File: src/rtl/slot_dispatcher.sv
// slot_dispatcher: walks the slot bank once per start pulse. Every PENDING slot
// is marked RUNNING, issued downstream as a command, and marked DONE (or put
// back to IDLE on error) once the engine reports completion.
module slot_dispatcher #(
  parameter int NUM_SLOTS     = 2,
  parameter int IDX_WIDTH     = 1,
  parameter int ADDR_WIDTH    = 32,
  parameter int SIZE_WIDTH    = 26,
  parameter int STATUS_WIDTH  = 2,
  parameter int PROFILE_WIDTH = 4
) (
  input  logic                               clk,
  input  logic                               reset,
  input  logic                               start,
  input  logic [NUM_SLOTS*ADDR_WIDTH-1:0]    slot_addr_flat,
  input  logic [NUM_SLOTS*SIZE_WIDTH-1:0]    slot_size_flat,
  input  logic [NUM_SLOTS*STATUS_WIDTH-1:0]  slot_status_flat,
  input  logic [NUM_SLOTS*PROFILE_WIDTH-1:0] slot_profile_flat,
  output logic                               cmd_valid,
  input  logic                               cmd_ready,
  output logic [ADDR_WIDTH-1:0]              cmd_addr,
  output logic [SIZE_WIDTH-1:0]              cmd_size,
  output logic [PROFILE_WIDTH-1:0]           cmd_profile,
  output logic [IDX_WIDTH-1:0]               cmd_idx,
  input  logic                               done_valid,
  input  logic                               done_err,
  output logic [IDX_WIDTH-1:0]               wb_idx,
  output logic [STATUS_WIDTH-1:0]            wb_status,
  output logic                               wb_set_status,
  output logic                               busy,
  output logic                               all_done,
  output logic                               err_sticky
);

  localparam logic [STATUS_WIDTH-1:0] ST_IDLE    = STATUS_WIDTH'(0);
  localparam logic [STATUS_WIDTH-1:0] ST_PENDING = STATUS_WIDTH'(1);
  localparam logic [STATUS_WIDTH-1:0] ST_RUNNING = STATUS_WIDTH'(2);
  localparam logic [STATUS_WIDTH-1:0] ST_DONE    = STATUS_WIDTH'(3);
  localparam logic [IDX_WIDTH-1:0]    LAST_IDX   = IDX_WIDTH'(NUM_SLOTS - 1);

  typedef enum logic [2:0] {
    S_IDLE, S_SCAN, S_WB_RUN, S_ISSUE, S_WAIT, S_WB_DONE, S_NEXT, S_FINISH
  } state_t;

  state_t                     state_q;
  logic [IDX_WIDTH-1:0]       ptr_q;
  logic                       cmd_valid_q;
  logic [ADDR_WIDTH-1:0]      cmd_addr_q;
  logic [SIZE_WIDTH-1:0]      cmd_size_q;
  logic [PROFILE_WIDTH-1:0]   cmd_profile_q;
  logic [IDX_WIDTH-1:0]       cmd_idx_q;
  logic [IDX_WIDTH-1:0]       wb_idx_q;
  logic [STATUS_WIDTH-1:0]    wb_status_q;
  logic                       wb_set_q;
  logic                       busy_q;
  logic                       all_done_q;
  logic                       err_sticky_q;
  logic                       done_err_q;

  logic [ADDR_WIDTH-1:0]      addr_a    [NUM_SLOTS];
  logic [SIZE_WIDTH-1:0]      size_a    [NUM_SLOTS];
  logic [STATUS_WIDTH-1:0]    status_a  [NUM_SLOTS];
  logic [PROFILE_WIDTH-1:0]   profile_a [NUM_SLOTS];

  for (genvar g = 0; g < NUM_SLOTS; g++) begin : g_unpack
    assign addr_a[g]    = slot_addr_flat[g*ADDR_WIDTH +: ADDR_WIDTH];
    assign size_a[g]    = slot_size_flat[g*SIZE_WIDTH +: SIZE_WIDTH];
    assign status_a[g]  = slot_status_flat[g*STATUS_WIDTH +: STATUS_WIDTH];
    assign profile_a[g] = slot_profile_flat[g*PROFILE_WIDTH +: PROFILE_WIDTH];
  end

  // Scan FSM; every output is a register updated alongside the state change
  // so nothing downstream sees a combinational path from cmd_ready/done_valid.
  always_ff @(posedge clk) begin
    if (reset) begin
      state_q       <= S_IDLE;
      ptr_q         <= '0;
      cmd_valid_q   <= 1'b0;
      cmd_addr_q    <= '0;
      cmd_size_q    <= '0;
      cmd_profile_q <= '0;
      cmd_idx_q     <= '0;
      wb_idx_q      <= '0;
      wb_status_q   <= '0;
      wb_set_q      <= 1'b0;
      busy_q        <= 1'b0;
      all_done_q    <= 1'b0;
      err_sticky_q  <= 1'b0;
      done_err_q    <= 1'b0;
    end else begin
      wb_set_q   <= 1'b0;
      all_done_q <= 1'b0;
      case (state_q)
        S_IDLE: begin
          if (start) begin
            ptr_q        <= '0;
            err_sticky_q <= 1'b0;
            busy_q       <= 1'b1;
            state_q      <= S_SCAN;
          end
        end
        S_SCAN: begin
          // Slot contents are captured here and only here.
          if (status_a[ptr_q] == ST_PENDING) begin
            cmd_addr_q    <= addr_a[ptr_q];
            cmd_size_q    <= size_a[ptr_q];
            cmd_profile_q <= profile_a[ptr_q];
            cmd_idx_q     <= ptr_q;
            wb_set_q      <= 1'b1;
            wb_idx_q      <= ptr_q;
            wb_status_q   <= ST_RUNNING;
            state_q       <= S_WB_RUN;
          end else begin
            state_q <= S_NEXT;
          end
        end
        S_WB_RUN: begin
          cmd_valid_q <= 1'b1;
          state_q     <= S_ISSUE;
        end
        S_ISSUE: begin
          if (cmd_ready) begin
            cmd_valid_q <= 1'b0;
            state_q     <= S_WAIT;
          end
        end
        S_WAIT: begin
          if (done_valid) begin
            done_err_q  <= done_err;
            wb_set_q    <= 1'b1;
            wb_idx_q    <= ptr_q;
            wb_status_q <= done_err ? ST_IDLE : ST_DONE;
            state_q     <= S_WB_DONE;
          end
        end
        S_WB_DONE: begin
          if (done_err_q) err_sticky_q <= 1'b1;
          state_q <= S_NEXT;
        end
        S_NEXT: begin
          if (ptr_q == LAST_IDX) begin
            all_done_q <= 1'b1;
            state_q    <= S_FINISH;
          end else begin
            ptr_q   <= ptr_q + 1'b1;
            state_q <= S_SCAN;
          end
        end
        S_FINISH: begin
          busy_q  <= 1'b0;
          state_q <= S_IDLE;
        end
        default: state_q <= S_IDLE;
      endcase
    end
  end

  assign cmd_valid     = cmd_valid_q;
  assign cmd_addr      = cmd_addr_q;
  assign cmd_size      = cmd_size_q;
  assign cmd_profile   = cmd_profile_q;
  assign cmd_idx       = cmd_idx_q;
  assign wb_idx        = wb_idx_q;
  assign wb_status     = wb_status_q;
  assign wb_set_status = wb_set_q;
  assign busy          = busy_q;
  assign all_done      = all_done_q;
  assign err_sticky    = err_sticky_q;

endmodule

File: config.mk
export PLATFORM = asap7
export DESIGN_NAME = slot_dispatcher
export DESIGN_NICKNAME = d
export VERILOG_FILES = /design/src/rtl/slot_dispatcher.sv
export SDC_FILE = /design/constraint.sdc
export NUM_CORES = 1
export LEC_CHECK = 0
export BUFFER_PORTS_ARGS = -buffer_cell BUFx2_ASAP7_75t_R
export CAP_MARGIN = 15
export CORE_UTILIZATION = 40
export CORNER = TC
export CTS_CLUSTER_DIAMETER = 30
export DETAILED_ROUTE_END_ITERATION = 6
export GPL_TIMING_DRIVEN = 0
export PLACE_DENSITY = 0.76
export SETUP_SLACK_MARGIN = 30.0
export SYNTH_ARGS = -nofsm -noshare
export SYNTH_HDL_FRONTEND = slang
export SYNTH_SLANG_ARGS = --single-unit
File: constraint.sdc
# times in ps, capacitances in fF
create_clock -name clk -period 520 [get_ports clk]
set_input_delay 104 -clock clk [delete_from_list [all_inputs] [get_ports clk]]
set_output_delay 104 -clock clk [all_outputs]
set_load 3 [all_outputs]
==> results.ini, run 1 <==
[clock_tree]
clk_latency_ps = 64
cts_resized = 0
root_buffer = BUFx4
cts_tree = done
cts-buffers-inserted = 9
postCtsSetupBuffers = 0
cts_hold_buf = 0
clkTransAtPathRegs_ps = 25
cts_buffer_depth = 2
cts_sinks = 76
htreeDepth = 3

[die]
initial_core_util = 0.409
coreArea_um2 = 143
die_height_um = 14.1
die_area_um2 = 199
die_w_um = 14.1
rows = 44
ios = 205

[global_routing]
grt_usage = 0.0966
grt_max_degree = 13
grt_pass1_vias = 5358
grt_first_pass_wirelength_um = 2420
gr-total-overflow = 0

[placed_design]
place.gp.congestion = 0.587
portBuffers = 203
dpl_cell_area_um2 = 75.8
dpl.cell_count = 796
dp_hpwl_um = 1240

[logic_synthesis]
yosysTopAreaCellShare = 0.379
synthCells = 505
syn_nets = 639
syn_avg_cell_area_um2 = 0.116
ys_types = 19
netlist_top_cells_area = DFFHQNx1 (38%), AO21x1 (20%), OA211x2 (14%)
yosysTopAreaCell = DFFHQNx1
yosysSeqAreaShare = 0.379
synth_seq_cells = 76
synth_warnings = 1
synth_area_um2 = 58.5

[power]
p_per_area_nw_per_um2 = 6090
p_leak_nw = 75.9
ir_drop_uv = 1800
power_mw = 0.474

[drt]
ant_nets = 0
wirelength_um = 1570
drt_iter0_markers = 231
dr.pass1.iters = 4
viasPerCell = 6.55
drc_errors = 0
vias = 5316
routedWlPerCell_um = 1.94

[cells_and_area]
final_core_util = 0.544
num_antenna_cells = 0
seq_area_um2 = 22.2
nFillCells = 793
nets = 853
drive_gt1_frac = 0.560
final_common_cell = BUFx2
fin_cells = 811
syn2layout_area_growth_pct = 33.1
fin_area_um2 = 77.8
multi_input_area_um2 = 28.8
layout_common_cells = BUFx2 (239), AO21x1 (133), INVx1 (84)

[sta]
hold_viol_final = 0
finalSetupTns_ps = 0
finalClockSkew_ps = 3.99
max_slew.worst_pin.slew_ps = 61.5
final.period_utilization = 0.513
rsz0062_at_grt = false
slew_viol_final = 0
max_freq_mhz = 3750
setup_viol = 0
min_period_ps = 267
slew_headroom = 0.808

[critical_path]
cp_max_fo = 3
critPathLaunchType = flop
worstSetupPathType = flop to primary output
crit_arrival_ps = 163
crit_path_end_kind = primary output
cp.required_ps = 416

[outcome]
status = finished, final reports clean

[worst_hold_path]
hold_path.class = primary input to flop

[run]
max-cap-violations = 0

## cell type report
type | count | share of cell area
multi-input cells | 299 | 0.371
well taps | 88 | 0.0330
clock inverters | 2 | 0.00187
inverters | 84 | 0.0472
clock buffers | 13 | 0.0236
flip-flops and latches | 76 | 0.285
repair buffers | 203 | 0.190
plain buffers | 46 | 0.0489
## metrics by stage
step / worst slack (ps) / hold slack, ps
final: 253 / 56.9
after global routing: 245 / 53.1
after CTS: 252 / 55.2
after detailed placement: 202 / 61.4
after global placement: 204 / 61.5
after floorplan: 240 / 57.6
## kinds of logic after synthesis
| group | share of synthesized area |
|---|---|
| and+or+nand+nor | 0.126 |
| AOI/OAI and AO/OA | 0.367 |
| buffers and inverters | 0.128 |
| DFF | 0.379 |
## critical path, cell delays in order (launching register included)
cell and delay [ps]:
DFFHQNx1 52, INVx1 18, BUFx2 28
## routing by layer
layer	wire length, um	vias up	GRT usage
M1	-	2127	-
M2	570	2663	0.204
M3	692	393	0.183
M4	186	133	0.0356
M5	121	0	0.0522
M6	0	0	0
M7	0	-	0
## cells in the mapped netlist
cell,number
AO21x1,133
BUFx6f,5
AO221x1,1
BUFx3,6
INVx1,84
NAND2x1,3
AOI221x1,3
AND3x1,6
NOR2x1,1
DFFHQNx1,76
OR5x1,1
OA21x2,4
AOI21x1,3
AO32x1,2
OA211x2,68
AO33x2,1
AND2x2,68
BUFx2,35
OR3x1,5
## sequential cells by signal, indices dropped and copies added (netlist names)
signal,count
err_sticky,1
done_err_q,1
cmd_idx,1
cmd_valid,1
all_done,1
cmd_addr,32
cmd_profile,4
wb_status,2
state_q,3
cmd_size,26
wb_set_status,1
wb_idx,1
busy,1
ptr_q,1
## worst paths after layout
kind	startpoint	depth (start not counted)	to	slack (ps)
max	busy	2	busy	253
min	done_err	2	wb_status[1]	57
max reg2reg	ptr_q	6	cmd_addr[4]	260
min reg2reg	done_err_q	1	done_err_q	63
## report_power, final
group	total [mW]	leakage, nW	internal (mW)	switching, mW
logic	0.145	56.5	0.0765	0.0687
registers	0.199	16.8	0.194	0.00466
clock network	0.130	2.63	0.0696	0.0602
Note: power is estimated with default switching activity, not from simulation.
==> run 2, diff against run 1 <==
--- a/config.mk
+++ b/config.mk
@@ -5,6 +5,7 @@
 export SDC_FILE = /design/constraint.sdc
 export NUM_CORES = 1
 export LEC_CHECK = 0
+export ABC_AREA = 1
 export BUFFER_PORTS_ARGS = -buffer_cell BUFx2_ASAP7_75t_R
 export CAP_MARGIN = 15
 export CORE_UTILIZATION = 40
@@ -12,7 +13,7 @@
 export CTS_CLUSTER_DIAMETER = 30
 export DETAILED_ROUTE_END_ITERATION = 6
 export GPL_TIMING_DRIVEN = 0
-export PLACE_DENSITY = 0.76
+export PLACE_DENSITY = 0.75
 export SETUP_SLACK_MARGIN = 30.0
 export SYNTH_ARGS = -nofsm -noshare
 export SYNTH_HDL_FRONTEND = slang
==> constraint.sdc (replaced) <==
# times in ps, capacitances in fF
create_clock -name clk -period 250 [get_ports clk]
set_input_delay 50 -clock clk [delete_from_list [all_inputs] [get_ports clk]]
set_output_delay 50 -clock clk [all_outputs]
set_load 3 [all_outputs]
==> run 2 against run 1 <==
Compared with the run above:
- clock skew rose by 0.072 ps
- clock power grew 130%
- synthesized area grew 6.1%
- register-to-register slack got worse by 240 ps
- cell count is 4.8% higher
- wire length is 2.9% lower
- critical path depth grew 5
- synthesized cell count up 0.59%
- non-clock buffer count rose by 27
- total power rose to 2.6 times the previous value
- largest cell class unchanged
- sequential share of layout area decreased by 2.8 points
- sequential cell count unchanged
==> results.ini, run 2 <==
[outcome]
status = finished, final reports clean  ; unchanged

[cells_and_area]
drive_gt1_frac = 0.486  ; was 0.560
num_antenna_cells = 0  ; unchanged
nFillCells = 779  ; was 793
fin_area_um2 = 86.5  ; was 77.8 um2
final_common_cell = BUFx2  ; unchanged
syn2layout_area_growth_pct = 39.4  ; was 33.1%
largest_reg_flops = 32  ; unchanged
layout_common_cells = BUFx2 (215), INVx1 (79), DFFHQNx1 (75)  ; was BUFx2 (239), AO21x1 (133), INVx1 (84)
nets = 890  ; was 853
fin_cells = 850  ; was 811

[drt]
drc_errors = 0  ; unchanged
ant_nets = 0  ; unchanged
vias = 5155  ; was 5316
drt_iter0_markers = 134  ; was 231
routedWlPerCell_um = 1.79  ; was 1.94 um
dr.pass1.iters = 2  ; was 4
viasPerCell = 6.06  ; was 6.55
wirelength_um = 1520  ; was 1570 um

[die]
die_area_um2 = 209  ; was 199 um2
rows = 45  ; was 44
initial_core_util = 0.411  ; was 0.409
ios = 205  ; unchanged
die_height_um = 14.5  ; was 14.1 um
die_w_um = 14.5  ; was 14.1 um
coreArea_um2 = 151  ; was 143 um2

[logic_synthesis]
yosysMostFrequentCell = INVx1  ; was AO21x1
yosysSeqAreaShare = 0.357  ; was 0.379
synthArstFlopShare = 0  ; unchanged
synth_flop_cell = DFFHQNx1  ; unchanged
syn_avg_cell_area_um2 = 0.122  ; was 0.116 um2
ys_top_cells_by_count = INVx1 (81), DFFHQNx1 (76), AOI21x1 (70), AO21x1 (65), OAI21x1 (65)  ; was AO21x1 (133), INVx1 (84), DFFHQNx1 (76), AND2x2 (68), OA211x2 (68)
yosysTopAreaCell = DFFHQNx1  ; unchanged
synth-simple-area-share = 0.159  ; was 0.126
ys_types = 26  ; was 19
synth_xor_xnor_area_share = 0  ; unchanged
synth_compound_area_frac = 0.356  ; was 0.367
synth-adder-area-share = 0  ; unchanged
synth_area_um2 = 62.0  ; was 58.5 um2
netlist_top_cells_area = DFFHQNx1 (36%), AOI21x1 (13%), OAI21x1 (12%)  ; was DFFHQNx1 (38%), AO21x1 (20%), OA211x2 (14%)
syn_nets = 642  ; was 639
synth_seq_cells = 76  ; unchanged
yosysTopAreaCellShare = 0.357  ; was 0.379
synth_comb_area_leader = compound AO/OA/AOI/OAI gates  ; unchanged
synthCells = 508  ; was 505
synth_warnings = 1  ; unchanged

[sta]
max_slew.worst_pin.slew_ps = 69.4  ; was 61.5 ps
setup_viol = 0  ; unchanged
final.period_utilization = 0.932
rsz0062_at_grt = true  ; was false
slew_viol_final = 0  ; unchanged
slew_headroom = 0.783  ; was 0.808
finalSetupTns_ps = 0  ; unchanged
max_freq_mhz = 4290
min_period_ps = 233
hold_viol_final = 0  ; unchanged
finalClockSkew_ps = 4.06  ; was 3.99 ps

[global_routing]
top_usage_layer = M2  ; unchanged
use_m4 = 0.0319  ; was 0.0356
grt_max_degree = 13  ; unchanged
grt_pass1_vias = 5220  ; was 5358
grt_first_pass_wirelength_um = 2420  ; about the same
grt_use_m2 = 0.191  ; was 0.204
grt_usage = 0.0895  ; was 0.0966
gr-total-overflow = 0  ; unchanged
use_m3 = 0.173  ; was 0.183

[placed_design]
dp_hpwl_um = 1200  ; was 1240 um
dpl.cell_count = 802  ; was 796
portBuffers = 204  ; was 203
dpl_cell_area_um2 = 79.5  ; was 75.8 um2
place.gp.congestion = 0.552  ; was 0.587

[critical_path]
crit_start = ptr_q  ; was busy
r2r_slack_ps = 17  ; was 260 ps
cp_max_fo = 8  ; was 3
crit_cells = 7  ; was 2
path_buf_inv = 4  ; was 2
crit_path_top_delay_cell = DFFHQNx2  ; was DFFHQNx1
r2r_end = cmd_addr[29]  ; was cmd_addr[4]
crit_path_frequent_cell = BUFx12f
reg2reg_from = ptr_q  ; unchanged
crit_path_end = cmd_addr[29]  ; was busy
crit_path_max_incr_delay_ps = 74  ; was 52 ps
crit_chain = INVx2, AND3x4, OAI21x1, BUFx6f, BUFx12f, BUFx12f, AOI21x1  ; was INVx1, BUFx2
worstSetupPathType = flop to flop  ; was flop to primary output
r2r_cells = 7  ; was 6
critPathTopFamily = buffers and inverters  ; was flip-flops
crit_arrival_ps = 284  ; was 163 ps
crit_path_end_kind = flop  ; was primary output
critPathLaunchType = flop  ; unchanged
cp.required_ps = 301  ; was 416 ps

[clock_tree]
clk_latency_ps = 63  ; was 64 ps
cts_buffer_depth = 2  ; unchanged
cts_hold_buf = 0  ; unchanged
clkTransAtPathRegs_ps = 24  ; was 25 ps
cts_sinks = 76  ; unchanged
cts_tree = done  ; unchanged
htreeDepth = 3  ; unchanged
cts-buffers-inserted = 9  ; unchanged
root_buffer = BUFx4  ; unchanged

[power]
clockPowerShare = 0.242  ; was 0.274
power_switching_mw = 0.394  ; was 0.134 mW
p_seq_frac = 0.382  ; was 0.419
p_leak_nw = 86.3  ; was 75.9 nW
ir_drop_uv = 5550  ; was 1800 uV
p_per_area_nw_per_um2 = 14100  ; was 6090 nW/um2
switching_share = 0.323  ; was 0.282
p_comb_frac = 0.377  ; was 0.307
power.internal_mw = 0.826  ; was 0.340 mW

[worst_hold_path]
holdPathStages = 3  ; was 2
hold_start = done_err  ; unchanged
hold_path.class = primary input to flop  ; unchanged

[run]
max-cap-violations = 0  ; unchanged

==> run 2: how the worst min path moves through the flow <==
stage                endpoint  slack, ps
3_3_place_gp      cmd_addr[6]         53
3_5_place_dp   cmd_profile[0]         53
5_1_grt          wb_status[1]          7
4_1_cts          wb_status[1]         10
6_report         wb_status[1]         12
2_1_floorplan    cmd_addr[31]         51
==> run 2: layout make-up <==
class	count	area, um2	share of cell area
Multi-Input combinational cell	310	32.4	0.374
Sequential cell	76	22.2	0.256
Timing Repair Buffer	237	18.5	0.213
Buffer	39	4.88	0.0565
Inverter	83	3.75	0.0433
Tap cell	90	2.62	0.0303
Clock buffer	14	2.14	0.0248
Clock inverter	1	0.0729	0.000843
==> run 2: stage by stage <==
stage                      util  total power [mW]  setup WS (ps)  hold slack [ps]
after floorplan               -             0.788           19.7             51.3
after global placement    0.527             0.890          -14.0             52.6
after detailed placement  0.527             0.895          -18.6             53.1
after CTS                 0.560              1.21           16.2             9.83
after global routing      0.573              1.26           7.04             7.00
final                     0.573              1.22           16.9             12.4
==> run 2: worst reg2reg max path, delay by kind of cell (launching register included) <==
kind | cells | stage delay [ps]
simple gates | 1 | 28
buf+inv | 4 | 93
compound gates | 2 | 26
flops | 1 | 74
==> run 2: power by group through the flow <==
stage	Sequential (mW)	Clock [mW]	Combinational [mW]
6_report	0.466	0.295	0.460
5_1_grt	0.468	0.311	0.480
4_1_cts	0.468	0.299	0.442
3_5_place_dp	0.485	0	0.410
3_3_place_gp	0.484	0	0.407
2_1_floorplan	0.481	0	0.307
==> run 2: what timing repair did <==
action	4_1_cts	5_1_grt
pin swaps	6	1
gates resized for setup	43	4
setup endpoints to repair	71	92
setup buffers	6	21
cloned	6	0
==> run 2: metal layers <==
| metal | wire length (um) | share of wire |
|---|---|---|
| M7 | 0 | 0 |
| M6 | 0 | 0 |
| M5 | 109 | 0.072 |
| M4 | 141 | 0.093 |
| M3 | 708 | 0.46 |
| M2 | 565 | 0.37 |
==> run 2: logic make-up (layout without fill, tap and decap cells) <==
kind of cell	count (synthesis)	after routing
simple gates	105	105
buf+inv	122	374
flops	76	76
compound gates	205	205
